[config.mk]
export PLATFORM = ihp-sg13g2
export DESIGN_NAME = pipe_ctrl_flat
export DESIGN_NICKNAME = d
export VERILOG_FILES = /design/src/rtl/pipe_ctrl_pkg.sv /design/src/rtl/pipe_ctrl_if.sv /design/src/rtl/pipe_ctrl_hazard_detect.sv /design/src/rtl/pipe_ctrl.sv /design/src/flat_wrapper.sv
export SDC_FILE = /design/constraint.sdc
export NUM_CORES = 1
export LEC_CHECK = 0
export BUFFER_PORTS_ARGS = -buffer_cell sg13g2_buf_4
export CAP_MARGIN = 5
export CORE_UTILIZATION = 58
export CTS_CLUSTER_DIAMETER = 30
export CTS_CLUSTER_SIZE = 8
export DETAILED_ROUTE_END_ITERATION = 16
export HOLD_SLACK_MARGIN = 0.12
export PLACE_DENSITY = 0.88
export REMOVE_ABC_BUFFERS = 1
export SLEW_MARGIN = 30
export SYNTH_ARGS = -nofsm -noshare
export SYNTH_HDL_FRONTEND = slang
export SYNTH_SLANG_ARGS = --single-unit
[constraint.sdc]
create_clock -name CLK -period 3.8 [get_ports CLK]
set_input_delay 0.57 -clock CLK [delete_from_list [all_inputs] [get_ports CLK]]
set_output_delay 0.57 -clock CLK [all_outputs]
set_load 0.05 [all_outputs]
[src/rtl/pipe_ctrl_pkg.sv]
// pipe_ctrl_pkg: controller state type and the latch-control patterns driven by each pipeline decision
package pipe_ctrl_pkg;
  typedef enum logic [1:0] {IDLE, RUN, MEMWAIT, HALTED} pipe_state_t;
  typedef struct packed {
    logic pc;
    logic ifid;
    logic idex;
    logic exmem;
    logic memwb;
    logic f_ifid;
    logic f_idex;
    logic f_exmem;
  } ctl_t;
  localparam ctl_t CTL_OFF    = 8'b0000_0000;
  localparam ctl_t CTL_GO     = 8'b1111_1000;
  localparam ctl_t CTL_HALT   = 8'b0000_1001;
  localparam ctl_t CTL_BRANCH = 8'b1111_1110;
  localparam ctl_t CTL_STALL  = 8'b0011_1010;
  localparam ctl_t CTL_JUMP   = 8'b1111_1100;
endpackage

[src/rtl/pipe_ctrl_if.sv]
// pipe_ctrl_if: hazard observation inputs and latch enable/flush outputs of the pipeline controller
interface pipe_ctrl_if #(parameter int REGBITS = 5, parameter int CNTW = 32);
  logic ihit, dhit;
  logic [REGBITS-1:0] id_rs, id_rt;
  logic id_use_rs, id_use_rt, id_jump;
  logic ex_regwrite, ex_dren, ex_branch_taken;
  logic [REGBITS-1:0] ex_wsel;
  logic mem_regwrite, mem_dren, mem_dwen, mem_halt;
  logic [REGBITS-1:0] mem_wsel;
  logic pc_en, ifid_en, idex_en, exmem_en, memwb_en;
  logic ifid_flush, idex_flush, exmem_flush, halted;
  logic [CNTW-1:0] stall_cycles;
  modport master (
    output ihit, dhit, id_rs, id_rt, id_use_rs, id_use_rt, id_jump,
           ex_regwrite, ex_dren, ex_branch_taken, ex_wsel,
           mem_regwrite, mem_dren, mem_dwen, mem_halt, mem_wsel,
    input  pc_en, ifid_en, idex_en, exmem_en, memwb_en,
           ifid_flush, idex_flush, exmem_flush, halted, stall_cycles
  );
  modport slave (
    input  ihit, dhit, id_rs, id_rt, id_use_rs, id_use_rt, id_jump,
           ex_regwrite, ex_dren, ex_branch_taken, ex_wsel,
           mem_regwrite, mem_dren, mem_dwen, mem_halt, mem_wsel,
    output pc_en, ifid_en, idex_en, exmem_en, memwb_en,
           ifid_flush, idex_flush, exmem_flush, halted, stall_cycles
  );
endinterface

[src/rtl/pipe_ctrl_hazard_detect.sv]
// hazard_detect: RAW stall comparator; PIPE_CTRL_FORWARDING_EN reduces it to the EX load-use case
module hazard_detect #(parameter int REGBITS = 5) (
  input  logic [REGBITS-1:0] id_rs,
  input  logic [REGBITS-1:0] id_rt,
  input  logic               id_use_rs,
  input  logic               id_use_rt,
  input  logic               ex_regwrite,
  input  logic               ex_dren,
  input  logic [REGBITS-1:0] ex_wsel,
  input  logic               mem_regwrite,
  input  logic [REGBITS-1:0] mem_wsel,
  output logic               raw_stall
);
`ifdef PIPE_CTRL_FORWARDING_EN
  localparam bit FWD = 1'b1;
`else
  localparam bit FWD = 1'b0;
`endif
  logic ex_hit, mem_hit;
  // $0 is hardwired, so a producer targeting it never creates a dependency
  function automatic logic reads(input logic [REGBITS-1:0] w);
    return (w != '0) && ((id_use_rs && id_rs == w) || (id_use_rt && id_rt == w));
  endfunction
  assign ex_hit    = ex_regwrite & reads(ex_wsel);
  assign mem_hit   = mem_regwrite & reads(mem_wsel);
  assign raw_stall = FWD ? (ex_hit & ex_dren) : (ex_hit | mem_hit);
endmodule

[src/rtl/pipe_ctrl.sv]
// pipe_ctrl: pipeline sequencing FSM, latch enable/flush priority mux and stall counter
module pipe_ctrl
  import pipe_ctrl_pkg::*;
#(
  parameter int REGBITS = 5,
  parameter int CNTW    = 32
) (
  input logic       CLK,
  input logic       nRST,
  pipe_ctrl_if.slave bus
);
  pipe_state_t state_q, state_d;
  logic halted_q;
  logic [CNTW-1:0] stall_q, stall_d;
  logic raw_stall, freeze;
  ctl_t run_ctl, ctl;
  hazard_detect #(.REGBITS(REGBITS)) u_hd (
    .id_rs       (bus.id_rs),
    .id_rt       (bus.id_rt),
    .id_use_rs   (bus.id_use_rs),
    .id_use_rt   (bus.id_use_rt),
    .ex_regwrite (bus.ex_regwrite),
    .ex_dren     (bus.ex_dren),
    .ex_wsel     (bus.ex_wsel),
    .mem_regwrite(bus.mem_regwrite),
    .mem_wsel    (bus.mem_wsel),
    .raw_stall   (raw_stall)
  );
  assign freeze = (bus.mem_dren | bus.mem_dwen) & ~bus.dhit;
  // every non-freeze pattern keeps memwb_en high, which also retires the access finishing in MEMWAIT
  always_comb run_ctl = bus.mem_halt        ? CTL_HALT
                      : bus.ex_branch_taken ? CTL_BRANCH
                      : raw_stall           ? CTL_STALL
                      : bus.id_jump         ? CTL_JUMP
                      : !bus.ihit           ? CTL_STALL
                      : CTL_GO;
  always_comb begin
    state_d = state_q;
    ctl     = CTL_OFF;
    case (state_q)
      IDLE:    state_d = RUN;
      RUN: begin
        ctl     = freeze ? CTL_OFF : run_ctl;
        state_d = freeze ? MEMWAIT : bus.mem_halt ? HALTED : RUN;
      end
      MEMWAIT: begin
        ctl     = bus.dhit ? run_ctl : CTL_OFF;
        state_d = !bus.dhit ? MEMWAIT : bus.mem_halt ? HALTED : RUN;
      end
      default: state_d = HALTED;
    endcase
  end
  assign stall_d = ((state_q inside {RUN, MEMWAIT}) && !ctl.pc && stall_q != '1) ? stall_q + CNTW'(1) : stall_q;
  always_ff @(posedge CLK or negedge nRST)
    if (!nRST) begin
      state_q  <= IDLE;
      halted_q <= 1'b0;
      stall_q  <= '0;
    end else begin
      state_q  <= state_d;
      halted_q <= state_d == HALTED;
      stall_q  <= stall_d;
    end
  assign bus.pc_en        = ctl.pc;
  assign bus.ifid_en      = ctl.ifid;
  assign bus.idex_en      = ctl.idex;
  assign bus.exmem_en     = ctl.exmem;
  assign bus.memwb_en     = ctl.memwb;
  assign bus.ifid_flush   = ctl.f_ifid;
  assign bus.idex_flush   = ctl.f_idex;
  assign bus.exmem_flush  = ctl.f_exmem;
  assign bus.halted       = halted_q;
  assign bus.stall_cycles = stall_q;
endmodule

[src/flat_wrapper.sv]
// flat-port wrapper written by rule: the top's interface ports become plain ports
module pipe_ctrl_flat import pipe_ctrl_pkg::*;
#(
  parameter int REGBITS = 5,
  parameter int CNTW    = 32
)
  (CLK, nRST, bus_ihit, bus_dhit, bus_id_rs, bus_id_rt, bus_id_use_rs, bus_id_use_rt, bus_id_jump, bus_ex_regwrite, bus_ex_dren, bus_ex_branch_taken, bus_ex_wsel, bus_mem_regwrite, bus_mem_dren, bus_mem_dwen, bus_mem_halt, bus_mem_wsel, bus_pc_en, bus_ifid_en, bus_idex_en, bus_exmem_en, bus_memwb_en, bus_ifid_flush, bus_idex_flush, bus_exmem_flush, bus_halted, bus_stall_cycles);
  pipe_ctrl_if #(.REGBITS(REGBITS), .CNTW(CNTW)) bus_i ();
  input logic CLK;
  input logic nRST;
  input wire logic [$bits(bus_i.ihit)-1:0] bus_ihit;
  input wire logic [$bits(bus_i.dhit)-1:0] bus_dhit;
  input wire logic [$bits(bus_i.id_rs)-1:0] bus_id_rs;
  input wire logic [$bits(bus_i.id_rt)-1:0] bus_id_rt;
  input wire logic [$bits(bus_i.id_use_rs)-1:0] bus_id_use_rs;
  input wire logic [$bits(bus_i.id_use_rt)-1:0] bus_id_use_rt;
  input wire logic [$bits(bus_i.id_jump)-1:0] bus_id_jump;
  input wire logic [$bits(bus_i.ex_regwrite)-1:0] bus_ex_regwrite;
  input wire logic [$bits(bus_i.ex_dren)-1:0] bus_ex_dren;
  input wire logic [$bits(bus_i.ex_branch_taken)-1:0] bus_ex_branch_taken;
  input wire logic [$bits(bus_i.ex_wsel)-1:0] bus_ex_wsel;
  input wire logic [$bits(bus_i.mem_regwrite)-1:0] bus_mem_regwrite;
  input wire logic [$bits(bus_i.mem_dren)-1:0] bus_mem_dren;
  input wire logic [$bits(bus_i.mem_dwen)-1:0] bus_mem_dwen;
  input wire logic [$bits(bus_i.mem_halt)-1:0] bus_mem_halt;
  input wire logic [$bits(bus_i.mem_wsel)-1:0] bus_mem_wsel;
  output wire logic [$bits(bus_i.pc_en)-1:0] bus_pc_en;
  output wire logic [$bits(bus_i.ifid_en)-1:0] bus_ifid_en;
  output wire logic [$bits(bus_i.idex_en)-1:0] bus_idex_en;
  output wire logic [$bits(bus_i.exmem_en)-1:0] bus_exmem_en;
  output wire logic [$bits(bus_i.memwb_en)-1:0] bus_memwb_en;
  output wire logic [$bits(bus_i.ifid_flush)-1:0] bus_ifid_flush;
  output wire logic [$bits(bus_i.idex_flush)-1:0] bus_idex_flush;
  output wire logic [$bits(bus_i.exmem_flush)-1:0] bus_exmem_flush;
  output wire logic [$bits(bus_i.halted)-1:0] bus_halted;
  output wire logic [$bits(bus_i.stall_cycles)-1:0] bus_stall_cycles;
  assign bus_i.ihit = bus_ihit;
  assign bus_i.dhit = bus_dhit;
  assign bus_i.id_rs = bus_id_rs;
  assign bus_i.id_rt = bus_id_rt;
  assign bus_i.id_use_rs = bus_id_use_rs;
  assign bus_i.id_use_rt = bus_id_use_rt;
  assign bus_i.id_jump = bus_id_jump;
  assign bus_i.ex_regwrite = bus_ex_regwrite;
  assign bus_i.ex_dren = bus_ex_dren;
  assign bus_i.ex_branch_taken = bus_ex_branch_taken;
  assign bus_i.ex_wsel = bus_ex_wsel;
  assign bus_i.mem_regwrite = bus_mem_regwrite;
  assign bus_i.mem_dren = bus_mem_dren;
  assign bus_i.mem_dwen = bus_mem_dwen;
  assign bus_i.mem_halt = bus_mem_halt;
  assign bus_i.mem_wsel = bus_mem_wsel;
  assign bus_pc_en = bus_i.pc_en;
  assign bus_ifid_en = bus_i.ifid_en;
  assign bus_idex_en = bus_i.idex_en;
  assign bus_exmem_en = bus_i.exmem_en;
  assign bus_memwb_en = bus_i.memwb_en;
  assign bus_ifid_flush = bus_i.ifid_flush;
  assign bus_idex_flush = bus_i.idex_flush;
  assign bus_exmem_flush = bus_i.exmem_flush;
  assign bus_halted = bus_i.halted;
  assign bus_stall_cycles = bus_i.stall_cycles;
  pipe_ctrl #(.REGBITS(REGBITS), .CNTW(CNTW)) u_core (.CLK(CLK), .nRST(nRST), .bus(bus_i));
endmodule
[ihp-sg13g2_excerpts/config.mk]
# From ihp-sg13g2/config.mk (excerpt)
# A value set with ?= is a default, which the design's own settings replace.
export DONT_USE_CELLS += \
sg13g2_lgcp_1 \
sg13g2_sighold \
sg13g2_slgcp_1 \
sg13g2_dfrbp_2
export IO_PLACER_V ?= Metal2
export IO_PLACER_H ?= Metal3
export CORE_MARGIN ?= 17.5
export PLACE_DENSITY ?= 0.65
export MIN_ROUTING_LAYER    ?= Metal2
export MAX_ROUTING_LAYER    ?= Metal5
[ihp-sg13g2_excerpts/tech.lef]
# From ihp-sg13g2/lef/sg13g2_tech.lef (excerpt)
LAYER Metal1
  TYPE ROUTING ;
  DIRECTION HORIZONTAL ;
  PITCH 0.42 ;
  WIDTH 0.16 ;
END Metal1
LAYER Metal2
  TYPE ROUTING ;
  DIRECTION VERTICAL ;
  PITCH 0.48 ;
  WIDTH 0.20 ;
END Metal2
LAYER Metal3
  TYPE ROUTING ;
  DIRECTION HORIZONTAL ;
  PITCH 0.42 ;
  WIDTH 0.20 ;
END Metal3
LAYER Metal4
  TYPE ROUTING ;
  DIRECTION VERTICAL ;
  PITCH 0.48 ;
  WIDTH 0.20 ;
END Metal4
LAYER Metal5
  TYPE ROUTING ;
  DIRECTION HORIZONTAL ;
  PITCH 0.42 ;
  WIDTH 0.20 ;
END Metal5
# From ihp-sg13g2/lef/sg13g2_stdcell.lef (excerpt)
SITE CoreSite
  CLASS CORE ;
  SIZE 0.48 BY 3.78 ;
END CoreSite
[ihp-sg13g2_excerpts/setRC.tcl]
# From ihp-sg13g2/setRC.tcl (excerpt)
# Resistance in kohm and capacitance in pF, per um of wire. Final timing uses extracted values instead.
set_layer_rc -layer Metal2 -resistance 2.53519E-03 -capacitance 1.69121E-04
set_layer_rc -layer Metal3 -resistance 1.54329E-03 -capacitance 1.82832E-04
set_layer_rc -layer Metal4 -resistance 6.31424E-04 -capacitance 1.66454E-04
set_layer_rc -layer Metal5 -resistance 6.84051E-04 -capacitance 8.57431E-05
set_wire_rc -signal -resistance 2.07259E-03 -capacitance 1.73072E-04
set_wire_rc -clock -resistance 2.48603E-03 -capacitance 1.44812E-04
[ihp-sg13g2_excerpts/cells.lib]
/* Excerpt of the cell library that the flow read, with its values unchanged. Cells: for some kinds
   of gate, the type with the most total area after synthesis of run 1. It also covers part of the
   worst setup path after layout of run 1. Delay tables are given for some arcs of that path, cut to
   the rows and columns near its slews and loads. Of an arc's conditions, only those that set its
   delay on the path are kept. Everything else is left out. */
/* ihp-sg13g2/lib/sg13g2_stdcell_typ_1p20V_25C.lib */
library (sg13g2_stdcell_typ_1p20V_25C) {
  delay_model : table_lookup;
  capacitive_load_unit (1,pf);
  leakage_power_unit : "1pW";
  time_unit : "1ns";
  voltage_unit : "1V";
  nom_temperature : 25;
  nom_voltage : 1.2;
  operating_conditions (sg13g2_stdcell_typ_1p20V_25C) {
    process : 1;
    temperature : 25;
    voltage : 1.2;
  }
  lu_table_template (TIMING_DELAY_7x7ds1) {
    variable_1 : input_net_transition;
    variable_2 : total_output_net_capacitance;
  }
  cell (sg13g2_a21oi_1) {
    area : 9.072;
    pin (Y) {
      direction : "output";
      function : "!((A1*A2)+B1)";
      max_capacitance : 0.3;
      timing () {
        related_pin : "A2";
        timing_sense : negative_unate;
        timing_type : combinational;
        cell_fall (TIMING_DELAY_7x7ds1) {
          index_1 ("0.0186, 0.0966, 0.174");
          index_2 ("0.001, 0.0234");
          values ( \
            "0.0437264, 0.138243", \
            "0.0725252, 0.175583", \
            "0.0914559, 0.207923" \
          );
        }
      }
    }
    pin (A1) {
      direction : "input";
      capacitance : 0.00301392;
    }
    pin (A2) {
      direction : "input";
      capacitance : 0.00304949;
    }
    pin (B1) {
      direction : "input";
      capacitance : 0.00287829;
    }
  }
  cell (sg13g2_buf_2) {
    area : 9.072;
    pin (X) {
      direction : "output";
      function : "A";
      max_capacitance : 0.6;
      timing () {
        related_pin : "A";
        timing_sense : positive_unate;
        timing_type : combinational;
        cell_rise (TIMING_DELAY_7x7ds1) {
          index_1 ("0.174, 0.3294, 0.6408, 1.263");
          index_2 ("0.001, 0.0468");
          values ( \
            "0.117733, 0.190429", \
            "0.152792, 0.229717", \
            "0.200937, 0.287749", \
            "0.26609, 0.368462" \
          );
        }
      }
    }
    pin (A) {
      direction : "input";
      capacitance : 0.00261926;
    }
  }
  cell (sg13g2_dfrbpq_1) {
    area : 48.9888;
    cell_leakage_power : 510.516;
    pin (Q) {
      direction : "output";
      function : "IQ";
      max_capacitance : 0.3;
    }
    pin (CLK) {
      direction : "input";
      capacitance : 0.00276968;
    }
    pin (D) {
      direction : "input";
      capacitance : 0.00141962;
    }
    pin (RESET_B) {
      direction : "input";
      capacitance : 0.00508666;
    }
    ff (IQ,IQN) {
      clear : "RESET_B'";
      clocked_on : "CLK";
      next_state : "D";
    }
  }
  cell (sg13g2_inv_2) {
    area : 7.2576;
    pin (Y) {
      direction : "output";
      function : "!(A)";
      max_capacitance : 0.6;
      timing () {
        related_pin : "A";
        timing_sense : negative_unate;
        timing_type : combinational;
        cell_rise (TIMING_DELAY_7x7ds1) {
          index_1 ("0.0186, 0.0966, 0.174");
          index_2 ("0.001, 0.0468, 0.078");
          values ( \
            "0.0178818, 0.0843021, 0.127549", \
            "0.0336635, 0.126716, 0.171697", \
            "0.0413265, 0.160105, 0.210484" \
          );
        }
      }
    }
    pin (A) {
      direction : "input";
      capacitance : 0.00567488;
    }
  }
  cell (sg13g2_nand3_1) {
    area : 9.072;
    pin (Y) {
      direction : "output";
      function : "!(A*B*C)";
      max_capacitance : 0.3;
      timing () {
        related_pin : "B";
        timing_sense : negative_unate;
        timing_type : combinational;
        cell_fall (TIMING_DELAY_7x7ds1) {
          index_1 ("0.0186, 0.0966");
          index_2 ("0.001, 0.0234");
          values ( \
            "0.0533148, 0.188643", \
            "0.0793009, 0.223065" \
          );
        }
      }
    }
    pin (A) {
      direction : "input";
      capacitance : 0.00287977;
    }
    pin (B) {
      direction : "input";
      capacitance : 0.00300949;
    }
    pin (C) {
      direction : "input";
      capacitance : 0.00297917;
    }
  }
  cell (sg13g2_nor4_2) {
    area : 21.7728;
    cell_leakage_power : 199.535;
    pin (Y) {
      direction : "output";
      function : "!(A+B+C+D)";
      max_capacitance : 0.6;
    }
    pin (A) {
      direction : "input";
      capacitance : 0.00575888;
    }
    pin (B) {
      direction : "input";
      capacitance : 0.00571716;
    }
    pin (C) {
      direction : "input";
      capacitance : 0.00567206;
    }
    pin (D) {
      direction : "input";
      capacitance : 0.00553397;
    }
  }
  cell (sg13g2_xor2_1) {
    area : 14.5152;
    cell_leakage_power : 184.817;
    pin (X) {
      direction : "output";
      function : "(A^B)";
      max_capacitance : 0.3;
      timing () {
        related_pin : "B";
        timing_sense : positive_unate;
        timing_type : combinational;
        when : "!A";
        cell_fall (TIMING_DELAY_7x7ds1) {
          index_1 ("0.0186, 0.0966, 0.174");
          index_2 ("0.001, 0.0234");
          values ( \
            "0.0809645, 0.141876", \
            "0.112178, 0.174534", \
            "0.133433, 0.197358" \
          );
        }
      }
    }
    pin (A) {
      direction : "input";
      capacitance : 0.00574527;
    }
    pin (B) {
      direction : "input";
      capacitance : 0.00513561;
    }
  }
}
The excerpt's cells in the synthesized netlist of run 1
{"lib_cell": "dfrbpq_1", "count": 35, "total_area_um2": 1714.6}
{"lib_cell": "xor2_1", "count": 36, "total_area_um2": 522.5}
{"lib_cell": "nor4_2", "count": 19, "total_area_um2": 413.7}
{"lib_cell": "nand3_1", "count": 10, "total_area_um2": 90.7}
{"lib_cell": "a21oi_1", "count": 5, "total_area_um2": 45.4}
{"lib_cell": "inv_2", "count": 1, "total_area_um2": 7.3}
{"lib_cell": "types not in the excerpt (30)", "count": 129, "total_area_um2": 1429.7}
{"lib_cell": "total", "count": 235, "total_area_um2": 4223.8}

Cell delays on the worst setup path of the routed design of run 1
Loads are pin plus wire capacitance. Wire resistance can move a delay away from a plain table lookup.
{"block": "layout_path_start", "kind": "input-to-reg", "port_arrival_ns": 0.5700}
{"lib_cell": "buf_4", "arc": "A -> X", "edge_in_out": "fall -> fall", "wire_delay_in_ns": 0.0001, "in_slew_ns": 0.0001, "fanout": 1, "load_cap_pF": 0.0035, "arc_delay_ns": 0.0553, "t_out_ns": 0.6254}
{"lib_cell": "or2_1", "arc": "A -> X", "edge_in_out": "fall -> fall", "wire_delay_in_ns": 0.0000, "in_slew_ns": 0.0176, "fanout": 2, "load_cap_pF": 0.0134, "arc_delay_ns": 0.1280, "t_out_ns": 0.7534}
{"lib_cell": "a21oi_2", "arc": "A2 -> Y", "edge_in_out": "fall -> rise", "wire_delay_in_ns": 0.0002, "in_slew_ns": 0.0572, "fanout": 2, "load_cap_pF": 0.0079, "arc_delay_ns": 0.0854, "t_out_ns": 0.8390}
{"lib_cell": "a21oi_1", "arc": "A2 -> Y", "edge_in_out": "rise -> fall", "wire_delay_in_ns": 0.0001, "in_slew_ns": 0.0641, "fanout": 2, "load_cap_pF": 0.0101, "arc_delay_ns": 0.1008, "t_out_ns": 0.9398}
{"lib_cell": "inv_2", "arc": "A -> Y", "edge_in_out": "fall -> rise", "wire_delay_in_ns": 0.0001, "in_slew_ns": 0.0804, "fanout": 3, "load_cap_pF": 0.0116, "arc_delay_ns": 0.0506, "t_out_ns": 0.9905}
{"lib_cell": "nand3_1", "arc": "B -> Y", "edge_in_out": "rise -> fall", "wire_delay_in_ns": 0.0001, "in_slew_ns": 0.0403, "fanout": 1, "load_cap_pF": 0.0038, "arc_delay_ns": 0.0778, "t_out_ns": 1.0683}
{"lib_cell": "a221oi_1", "arc": "A2 -> Y", "edge_in_out": "fall -> rise", "wire_delay_in_ns": 0.0000, "in_slew_ns": 0.0631, "fanout": 7, "load_cap_pF": 0.0334, "arc_delay_ns": 0.4238, "t_out_ns": 1.4922}
{"lib_cell": "buf_2", "arc": "A -> X", "edge_in_out": "rise -> rise", "wire_delay_in_ns": 0.0003, "in_slew_ns": 0.4652, "fanout": 7, "load_cap_pF": 0.0399, "arc_delay_ns": 0.2426, "t_out_ns": 1.7350}
{"lib_cell": "buf_1", "arc": "A -> X", "edge_in_out": "rise -> rise", "wire_delay_in_ns": 0.0004, "in_slew_ns": 0.0996, "fanout": 7, "load_cap_pF": 0.0460, "arc_delay_ns": 0.2130, "t_out_ns": 1.9484}
{"lib_cell": "buf_1", "arc": "A -> X", "edge_in_out": "rise -> rise", "wire_delay_in_ns": 0.0004, "in_slew_ns": 0.1921, "fanout": 6, "load_cap_pF": 0.0449, "arc_delay_ns": 0.2340, "t_out_ns": 2.1827}
{"lib_cell": "nor4_2", "arc": "A -> Y", "edge_in_out": "rise -> fall", "wire_delay_in_ns": 0.0008, "in_slew_ns": 0.1881, "fanout": 1, "load_cap_pF": 0.0082, "arc_delay_ns": 0.0988, "t_out_ns": 2.2822}
{"lib_cell": "xor2_1", "arc": "B -> X", "edge_in_out": "fall -> fall", "wire_delay_in_ns": 0.0001, "in_slew_ns": 0.0699, "fanout": 1, "load_cap_pF": 0.0043, "arc_delay_ns": 0.1106, "t_out_ns": 2.3929}
{"block": "layout_capture", "arrival_time_ns": 2.3930, "required_time_ns": 3.8938, "setup_slack_ns": 1.5008}

==> results of run 1 <==
==> worst max-delay path, stage by stage <==
cell and delay [ps]:
buf_4 60, or2_1 130, a21oi_2 90, a21oi_1 100
inv_2 50, nand3_1 80, a221oi_1 420, buf_2 240
buf_1 210, buf_1 230, nor4_2 100, xor2_1 110
==> cells by family (layout without fill, tap and decap cells) <==
logic type | count (synthesis) | in the layout | share of synthesized area
and+or+nand+nor | 106 | 106 | 0.309
xor gates and xnor gates | 48 | 48 | 0.165
DFF | 35 | 35 | 0.406
buffers and inverters | 29 | 116 | 0.0726
AOI/OAI and AO/OA | 14 | 14 | 0.0343
muxes | 3 | 3 | 0.0129
==> registers in the layout, indices dropped and copies added (netlist names) <==
register	count
u_core.bus.stall_cycles	32
u_core.state_q	2
u_core.bus.halted	1
==> power by group through the flow <==
stage | logic (mW) | registers, mW | clock network (mW)
6_report | 0.128 | 0.531 | 0.177
5_1_grt | 0.135 | 0.532 | 0.196
4_1_cts | 0.128 | 0.531 | 0.181
3_5_place_dp | 0.128 | 0.536 | 0
3_3_place_gp | 0.124 | 0.536 | 0
2_1_floorplan | 0.0315 | 0.568 | 0
==> cell usage in the layout, fill, tap and decap left out, drive strengths merged, types with 7 or more instances in the layout <==
cell type / count
and4: 7
dfrbpq: 35
xor2: 36
xnor2: 12
nor4: 23
buf: 94
nor2: 10
nand2: 16
nand3: 10
inv: 22
nor3: 11
==> layout make-up <==
class	instances	area, um^2
clock buffer	9	131
clock inverter	5	27.2
fill	299	1750
inverter	17	94.3
multi-input combinational	171	2200
sequential	35	1710
timing repair buffer	85	1150
==> stage by stage <==
| stage | instances | total power, mW |
|---|---|---|
| after floorplan | 223 | 0.599 |
| after global placement | 308 | 0.660 |
| after detailed placement | 308 | 0.664 |
| after CTS | 322 | 0.840 |
| after global routing | 322 | 0.864 |
| final | 322 | 0.835 |
==> worst paths after layout <==
check / end / slack (ps)
max in group asynchronous: u_core.bus.stall_cycles[1] / 2470
min in group asynchronous: u_core.bus.stall_cycles[21] / 550
setup reg to reg: u_core.bus.stall_cycles[11] / 1670
setup / recovery: u_core.bus.stall_cycles[11] / 1500
hold reg to reg: u_core.bus.stall_cycles[3] / 290
hold / removal: u_core.bus.stall_cycles[3] / 290
==> cells in the mapped netlist, types with 5 or more instances <==
| cell | instances |
|---|---|
| a21oi_1 | 5 |
| nor3_2 | 6 |
| and4_1 | 6 |
| xor2_1 | 36 |
| xnor2_1 | 12 |
| nand4_1 | 5 |
| nand2_1 | 15 |
| nand3_1 | 10 |
| nor3_1 | 5 |
| and2_1 | 6 |
| nor2_1 | 9 |
| inv_1 | 16 |
| nor4_2 | 19 |
| dfrbpq_1 | 35 |
==> layer usage <==
metal   share of wire  track usage  wire (um)
Metal3           0.35        0.105       2860
Metal4          0.021            0        175
Metal5              0            0          0
Metal2           0.63        0.239       5120
==> results.tsv, run 1 <==
metric	value	unit
path_clk_slew	40	ps
die_w	120	um
die_h	120	um
dp_hpwl	6830	um
r2r_start	u_core.state_q[1]	
cts_buffers	9	
grt_overflow	0	
status	completed	
final_area	5320	um^2
drive_gt1_frac	0.360	
diodes	0	
io_pins	75	
syn_avg_cell_area	18.0	um^2
netlist.area_leader.share	0.406	
nets	353	
p_sw	0.173	mW
grtUsageTotal	0.0818	
drtIter0Drc	134	
fin_tns_setup	0	ps
netSwitchingFraction	0.208	
seq_power_share	0.636	
critPathLaunch	bus_mem_dren	
min_period	2300	ps
end_kind	flip-flop	
area_growth	25.9	%
die_area	14500	um^2
required	3890	ps
whs	293	ps
setup_viol	0	
max_cap_viol_count	0	
first_pass_iters	4	
vias_per_cell	5.85	
place_area	5160	um^2
cts_root_buffer	buf_4	
setup.worst_path.start_class	primary input	
synth_largest_area_cell	dfrbpq_1	
combPwrFrac	0.153	
drcViolationCount	0	
post-place-ws	1250	ps
wl	8160	um
fp-row-count	22	
clock_latency	220	ps
antenna_left	0	
worst_slack	1500	ps
cts_resized	0	
tap_cells	0	
power_frac_clock	0.212	
postCtsHoldBufs	0	
worst_pin_slew	529	ps
final_util	0.753	
min_from	u_core.bus.stall_cycles[3]	
final_hold_viol_count	0	
finalClockSkew	4.05	ps
crit_fanout	7	
ys_seq_area_frac	0.406	
r2r_cells	11	
start_util	0.598	
cts.sinks	35	
clockBufferDepth	2	
htreeDepth	3	
crit_arrival	2390	ps
route.detailed.wl_per_inst	25.3	um
synth.area.top_cells	dfrbpq_1 (41%), xor2_1 (12%), nor4_2 (9.8%)	
core_area	7070	um^2
cts_tree	done	
whs_path_depth	1	
ys_ff_latch	35	
rsz0062_at_grt	false	
drv_fanout	0	
syn_inst	235	
p_int	0.661	mW
synth_ff_type	dfrbpq_1	
final.period_utilization	0.605	
p_per_area	157	nW/um^2
slew_violations	0	
synth_warnings	1	
via_count	1883	
worstHoldPathType	flip-flop to flip-flop	
grt_max_degree	9	
portBuffers	73	
antenna_found_initial	0	
grt_pass1_vias	2029	
crit_type	primary input to flip-flop	
worst_ir_drop_vdd	2.82	mV
cts_setup_buffers	0	
grt_pass1_wl	13100	um
max_freq	435	MHz
netlist_area	4220	um^2
relSlewSlack	0.789	
p_leak	151	nW
synth_cell_types	36	
finalWeightedCongestion	0.489	
(Power assumes the default switching activity.)
==> run 2: changes to the inputs <==
--- a/config.mk
+++ b/config.mk
@@ -7,12 +7,12 @@
 export LEC_CHECK = 0
 export BUFFER_PORTS_ARGS = -buffer_cell sg13g2_buf_4
 export CAP_MARGIN = 5
-export CORE_UTILIZATION = 58
+export CORE_UTILIZATION = 54
 export CTS_CLUSTER_DIAMETER = 30
 export CTS_CLUSTER_SIZE = 8
 export DETAILED_ROUTE_END_ITERATION = 16
 export HOLD_SLACK_MARGIN = 0.12
-export PLACE_DENSITY = 0.88
+export PLACE_DENSITY = 0.83
 export REMOVE_ABC_BUFFERS = 1
 export SLEW_MARGIN = 30
 export SYNTH_ARGS = -nofsm -noshare
==> constraint.sdc (replaced) <==
create_clock -name CLK -period 2.15 [get_ports CLK]
set_input_delay 0.3225 -clock CLK [delete_from_list [all_inputs] [get_ports CLK]]
set_output_delay 0.3225 -clock CLK [all_outputs]
set_load 0.05 [all_outputs]
==> run 2 against run 1 <==
Clock-buffer cell count unchanged. Cell area grew 0.55%. Largest cell class unchanged. Critical path type is now flip-flop to flip-flop. Critical endpoint is now u_core.bus.stall_cycles[18]. Die area rose by 5.2%. Hold slack got worse by 5.1 ps. Non-clock buffer count is 4 higher. Sequential share of layout area down 0.18 points.
==> results.tsv, run 2 (synthesis results as in run 1) <==
metric	value	unit
status	completed	
min_period	1680	ps
dp_hpwl	6630	um
power_frac_clock	0.208	
crit_type	flip-flop to flip-flop	
drv_fanout	0	
cts_tree	done	
wl	7930	um
p_sw	0.301	mW
combPwrFrac	0.151	
cts_resized	0	
grt_overflow	0	
largest_reg_flops	32	
grt_max_degree	9	
slew_violations	0	
cts_buffers	9	
max_cap_viol_count	0	
whs	288	ps
layout_common_cells	buf_4 (82), xor2_1 (36), dfrbpq_1 (35)	
critPathSlowestCell	buf_1	
relSlewSlack	0.899	
path_clk_slew	40	ps
cts.sinks	35	
drcViolationCount	0	
place_inst	312	
path_cells	and4_2 -> nand4_1 -> nor3_2 -> and4_1 -> buf_1 -> nor3_2 -> xor2_1	
p_int	1.17	mW
area_growth	26.6	%
finalWeightedCongestion	0.507	
crit_fanout	8	
drive_gt1_frac	0.356	
antenna_found_initial	0	
die_w	123	um
stdcell_count	326	
antenna_left	0	
fp-row-count	23	
r2r_cells	7	
rsz0062_at_grt	false	
place_area	5190	um^2
setup_viol	0	
route.detailed.wl_per_inst	24.3	um
via_count	1873	
setup.worst_path.start_class	flip-flop	
worstHoldPathType	flip-flop to flip-flop	
final_area	5350	um^2
slowest_delay	250	ps
max_freq	595	MHz
finalPower	1.47	mW
die_h	123	um
whs_path_depth	1	
cts_root_buffer	buf_4	
cp_num_buf_inv	1	
core_area	7640	um^2
cp.depth	7	
p_per_area	275	nW/um^2
p_leak	176	nW
final_common_cell	buf_4	
grt_pass1_vias	1990	
grt_pass1_wl	12700	um
diodes	0	
tap_cells	0	
worst_ir_drop_vdd	1.97	mV
seq_power_share	0.641	
clock_latency	220	ps
worst_pin_slew	252	ps
drtIter0Drc	91	
nets	357	
start_util	0.553	
end_kind	flip-flop	
htreeDepth	3	
cp_top_family	simple AND/OR/NAND/NOR gates	
portBuffers	73	
path_common_cell	nor3_2	
postCtsHoldBufs	0	
netSwitchingFraction	0.205	
grtUsageTotal	0.0737	
crit_arrival	1780	ps
first_pass_iters	4	
die_area	15200	um^2
required	2250	ps
final.period_utilization	0.782	
vias_per_cell	5.75	
final_hold_viol_count	0	
finalClockSkew	3.31	ps
cts_setup_buffers	0	
clockBufferDepth	2	
io_pins	75	
[run 2: cell types whose count changed in the layout (fill, tap and decap cells not counted), sizes merged]
cell,previous run,this run
buf,94,98
[run 2: power groups by stage]
stage | Combinational [mW] | Clock (mW) | Sequential, mW
global placement | 0.219 | 0 | 0.947
CTS | 0.224 | 0.314 | 0.941
floorplan | 0.0556 | 0 | 1.00
global route | 0.236 | 0.339 | 0.943
finish | 0.222 | 0.306 | 0.942
detailed placement | 0.224 | 0 | 0.951
[run 2: final cells by class]
class	instances	area (um^2)
clock buffer	9	131
clock inverter	5	27.2
fill	378	2290
inverter	17	94.3
multi-input combinational	171	2200
sequential	35	1710
timing repair buffer	89	1180
[run 2: per-layer routing]
layer	global-route usage	vias up	wire length (um)
Metal5	0	-	0
Metal4	0	0	83
Metal3	0.0999	19	2990
Metal2	0.210	824	4860
Metal1	-	1030	-
[run 2: final timing paths]
path                                                  start                     endpoint  slack [ps]
worst max-delay path             u_core.bus.stall_cycles[1]  u_core.bus.stall_cycles[18]         470
worst min register to register  u_core.bus.stall_cycles[22]  u_core.bus.stall_cycles[22]         290
max in group asynchronous                              nRST   u_core.bus.stall_cycles[7]        1320
worst min-delay path            u_core.bus.stall_cycles[22]  u_core.bus.stall_cycles[22]         290
worst max register to register   u_core.bus.stall_cycles[1]  u_core.bus.stall_cycles[18]         470
min in group asynchronous                              nRST  u_core.bus.stall_cycles[15]         300
[run 2: worst reg2reg max path: cells and delay by family (launching register included)]
kind | cells | stage delay, ps
xor+xnor | 1 | 110
buf+inv | 1 | 250
flops | 1 | 240
simple gates | 5 | 960
[run 2: through the flow]
stage                     setup TNS (ps)   util  worst slack [ps]
after floorplan                   -19580      -              -688
after global placement                 0  0.679               367
after detailed placement               0  0.679               315
after CTS                              0  0.700               483
after global routing                   0  0.700               367
final                                  0  0.700               469
==> run 3: changes to the inputs <==
--- a/config.mk
+++ b/config.mk
@@ -5,14 +5,15 @@
 export SDC_FILE = /design/constraint.sdc
 export NUM_CORES = 1
 export LEC_CHECK = 0
+export ABC_AREA = 1
 export BUFFER_PORTS_ARGS = -buffer_cell sg13g2_buf_4
 export CAP_MARGIN = 5
-export CORE_UTILIZATION = 54
+export CORE_UTILIZATION = 53
 export CTS_CLUSTER_DIAMETER = 30
 export CTS_CLUSTER_SIZE = 8
 export DETAILED_ROUTE_END_ITERATION = 16
 export HOLD_SLACK_MARGIN = 0.12
-export PLACE_DENSITY = 0.83
+export PLACE_DENSITY = 0.82
 export REMOVE_ABC_BUFFERS = 1
 export SLEW_MARGIN = 30
 export SYNTH_ARGS = -nofsm -noshare
==> constraint.sdc (replaced) <==
create_clock -name CLK -period 1.63 [get_ports CLK]
set_input_delay 0.2445 -clock CLK [delete_from_list [all_inputs] [get_ports CLK]]
set_output_delay 0.2445 -clock CLK [all_outputs]
set_load 0.05 [all_outputs]
==> run 3 against run 2 <==
The run now ends with negative setup slack unresolved. Via count up 19%. First-iteration DRC count is 48% higher. Cell count up 29%. Maximum frequency hardly changed. Critical path depth is 6 higher. Area after synthesis down 2.3%. Global-route usage increased by 0.70 points. Power rose by 32%. Non-clock buffer count grew 30. Sequential share of layout area fell by 2.5 points. Highest routed layer unchanged.
==> results.tsv, run 3 <==
metric	value	unit
netlist.area_leader.share	0.416	
synth_warnings	1	
crit_type	flip-flop to flip-flop	
core_area	7300	um^2
antenna_found_initial	0	
synth.area.top_cells	dfrbpq_1 (42%), nand2_1 (10%), xnor2_1 (6.7%)	
max_cap_viol_count	0	
synth_ff_type	dfrbpq_1	
setup.worst_path.start_class	flip-flop	
finalWeightedCongestion	0.521	
rsz0062_at_grt	true	
antenna_left	0	
required	1730	ps
drcViolationCount	0	
grtUsageTotal	0.0807	
syn_inst	297	
drv_fanout	0	
critPathSlowestCell	dfrbpq_1	
worst_slack	-52.4	ps
stdcell_count	422	
cts_tree	done	
path_clk_slew	40	ps
drive_gt1_frac	0.306	
syn_avg_cell_area	13.9	um^2
cp_num_buf_inv	5	
nets	453	
worst_pin_slew	216	ps
diodes	0	
area_growth	40.9	%
synth_largest_area_cell	dfrbpq_1	
first_pass_iters	4	
violations	negative setup slack	
cts.sinks	35	
route.detailed.wl_per_inst	21.3	um
fp-row-count	22	
tap_cells	0	
htreeDepth	3	
grt_max_degree	9	
die_w	123	um
wl	8990	um
crit_arrival	1780	ps
ys_ff_latch	35	
grt_pass1_vias	2259	
die_h	123	um
grt_overflow	0	
via_count	2229	
synth_cell_types	26	
worstHoldPathType	primary input to asynchronous set/reset pin	
io_pins	75	
clockBufferDepth	2	
die_area	15200	um^2
slew_violations	0	
whs	236	ps
cts_buffers	9	
crit_fanout	8	
max_freq	594	MHz
worst_ir_drop_vdd	2.29	mV
cts_root_buffer	buf_4	
netlist_area	4130	um^2
cp_top_family	simple AND/OR/NAND/NOR gates	
finalClockSkew	7.22	ps
setup_viol	29	
place_inst	399	
start_util	0.565	
relSlewSlack	0.914	
layout_common_cells	buf_4 (84), inv_1 (49), nand2_1 (44)	
synth_common_cells	nand2_1 (58), inv_1 (46), dfrbpq_1 (35)	
ys_seq_area_frac	0.416	
final.period_utilization	1.03	
final_common_cell	buf_4	
clock_latency	220	ps
status	finished with violations	
finalPower	1.94	mW
final_hold_viol_count	0	
path_cells	inv_2 -> nor3_2 -> nand4_1 -> nor3_2 -> nand4_1 -> buf_2 -> nor3_2 -> nand4_1 -> buf_1 -> buf_4 -> nand3_1 -> inv_1 -> a21oi_2	
vias_per_cell	5.28	
drtIter0Drc	135	
min_period	1680	ps
slowest_delay	200	ps
largest_reg_flops	32	
portBuffers	73	
dp_hpwl	6850	um
p_per_area	334	nW/um^2
yosysMostFrequentCell	nand2_1	
p_leak	137	nW
end_kind	flip-flop	
grt_pass1_wl	14100	um
==> run 3: cell count changes in the layout (fill, tap and decap cells not counted), moves of 7 or more <==
cell     delta
nand2_1    +29
inv_1      +28
o21ai_1    +21
xor2_1     -21
nor4_2     -19
buf_1      +14
nand2_2    +14
nand3_1    +13
nor2_1      +9
nor2b_1     +7
xnor2_1     +7
==> run 3: worst register-to-register path: cells and delay by family, from the launching register on <==
family / cells / stage delay, ps
AOI/OAI and AO/OA: 1 / 60
and+or+nand+nor: 7 / 860
DFF: 1 / 200
buffers and inverters: 5 / 440
==> run 3: layout make-up <==
cell class	instances	area, um^2
Multi-Input combinational cell	207	2080
Sequential cell	35	1720
Timing Repair Buffer	119	1590
Fill cell	327	1490
Inverter	47	265
Clock buffer	9	131
Clock inverter	5	27.2
==> run 3: timing repair <==
action,CTS,global route
setup buffers,2,7
pin swaps,0,2
hold buffers,0,0
setup endpoints to repair,26,32
resized for setup,7,28
==> run 3: stage by stage <==
| stage | setup TNS (ps) | setup WS [ps] | cell area (um^2) | util |
|---|---|---|---|---|
| final | -596 | -52.4 | 5810 | 0.796 |
| after global routing | -5120 | -208 | 5810 | 0.796 |
| after CTS | -1.33 | -1.33 | 5600 | 0.767 |
| after floorplan | -20410 | -810 | 3980 | - |
| after detailed placement | 0 | 16.1 | 5400 | 0.739 |
| after global placement | 0 | 24.1 | 5400 | 0.739 |
==> run 3: final timing paths <==
path,startpoint,end,slack (ps),depth (start not counted)
worst max-delay path,u_core.bus.stall_cycles[3],u_core.bus.stall_cycles[25],-50,13
min in group CLK,bus_dhit,u_core.state_q[0],240,3
worst min-delay path,nRST,u_core.bus.stall_cycles[11],240,1
worst max register to register,u_core.bus.stall_cycles[3],u_core.bus.stall_cycles[25],-50,13
max in group asynchronous,nRST,u_core.bus.stall_cycles[1],990,3
worst min register to register,u_core.bus.stall_cycles[8],u_core.bus.stall_cycles[8],310,2
==> run 3: where the power goes <==
part | switching [mW] | total [mW] | internal (mW)
clock | 0.213 | 0.424 | 0.211
combinational | 0.178 | 0.326 | 0.148
sequential | 0.0134 | 1.19 | 1.18
total | 0.404 | 1.94 | 1.54
==> run 3: logic make-up after synthesis <==
group / Yosys count / synth area share
AO/OA/AOI/OAI: 36 / 0.0831
AND/OR/NAND/NOR: 137 / 0.285
flip-flops: 35 / 0.416
buffers and inverters: 55 / 0.0967
XOR/XNOR: 34 / 0.120
==> run 3: routing by layer <==
layer	track usage	wire length, um
Metal2	0.224	5500
Metal3	0.112	3290
Metal5	0	0
Metal4	0.00183	197
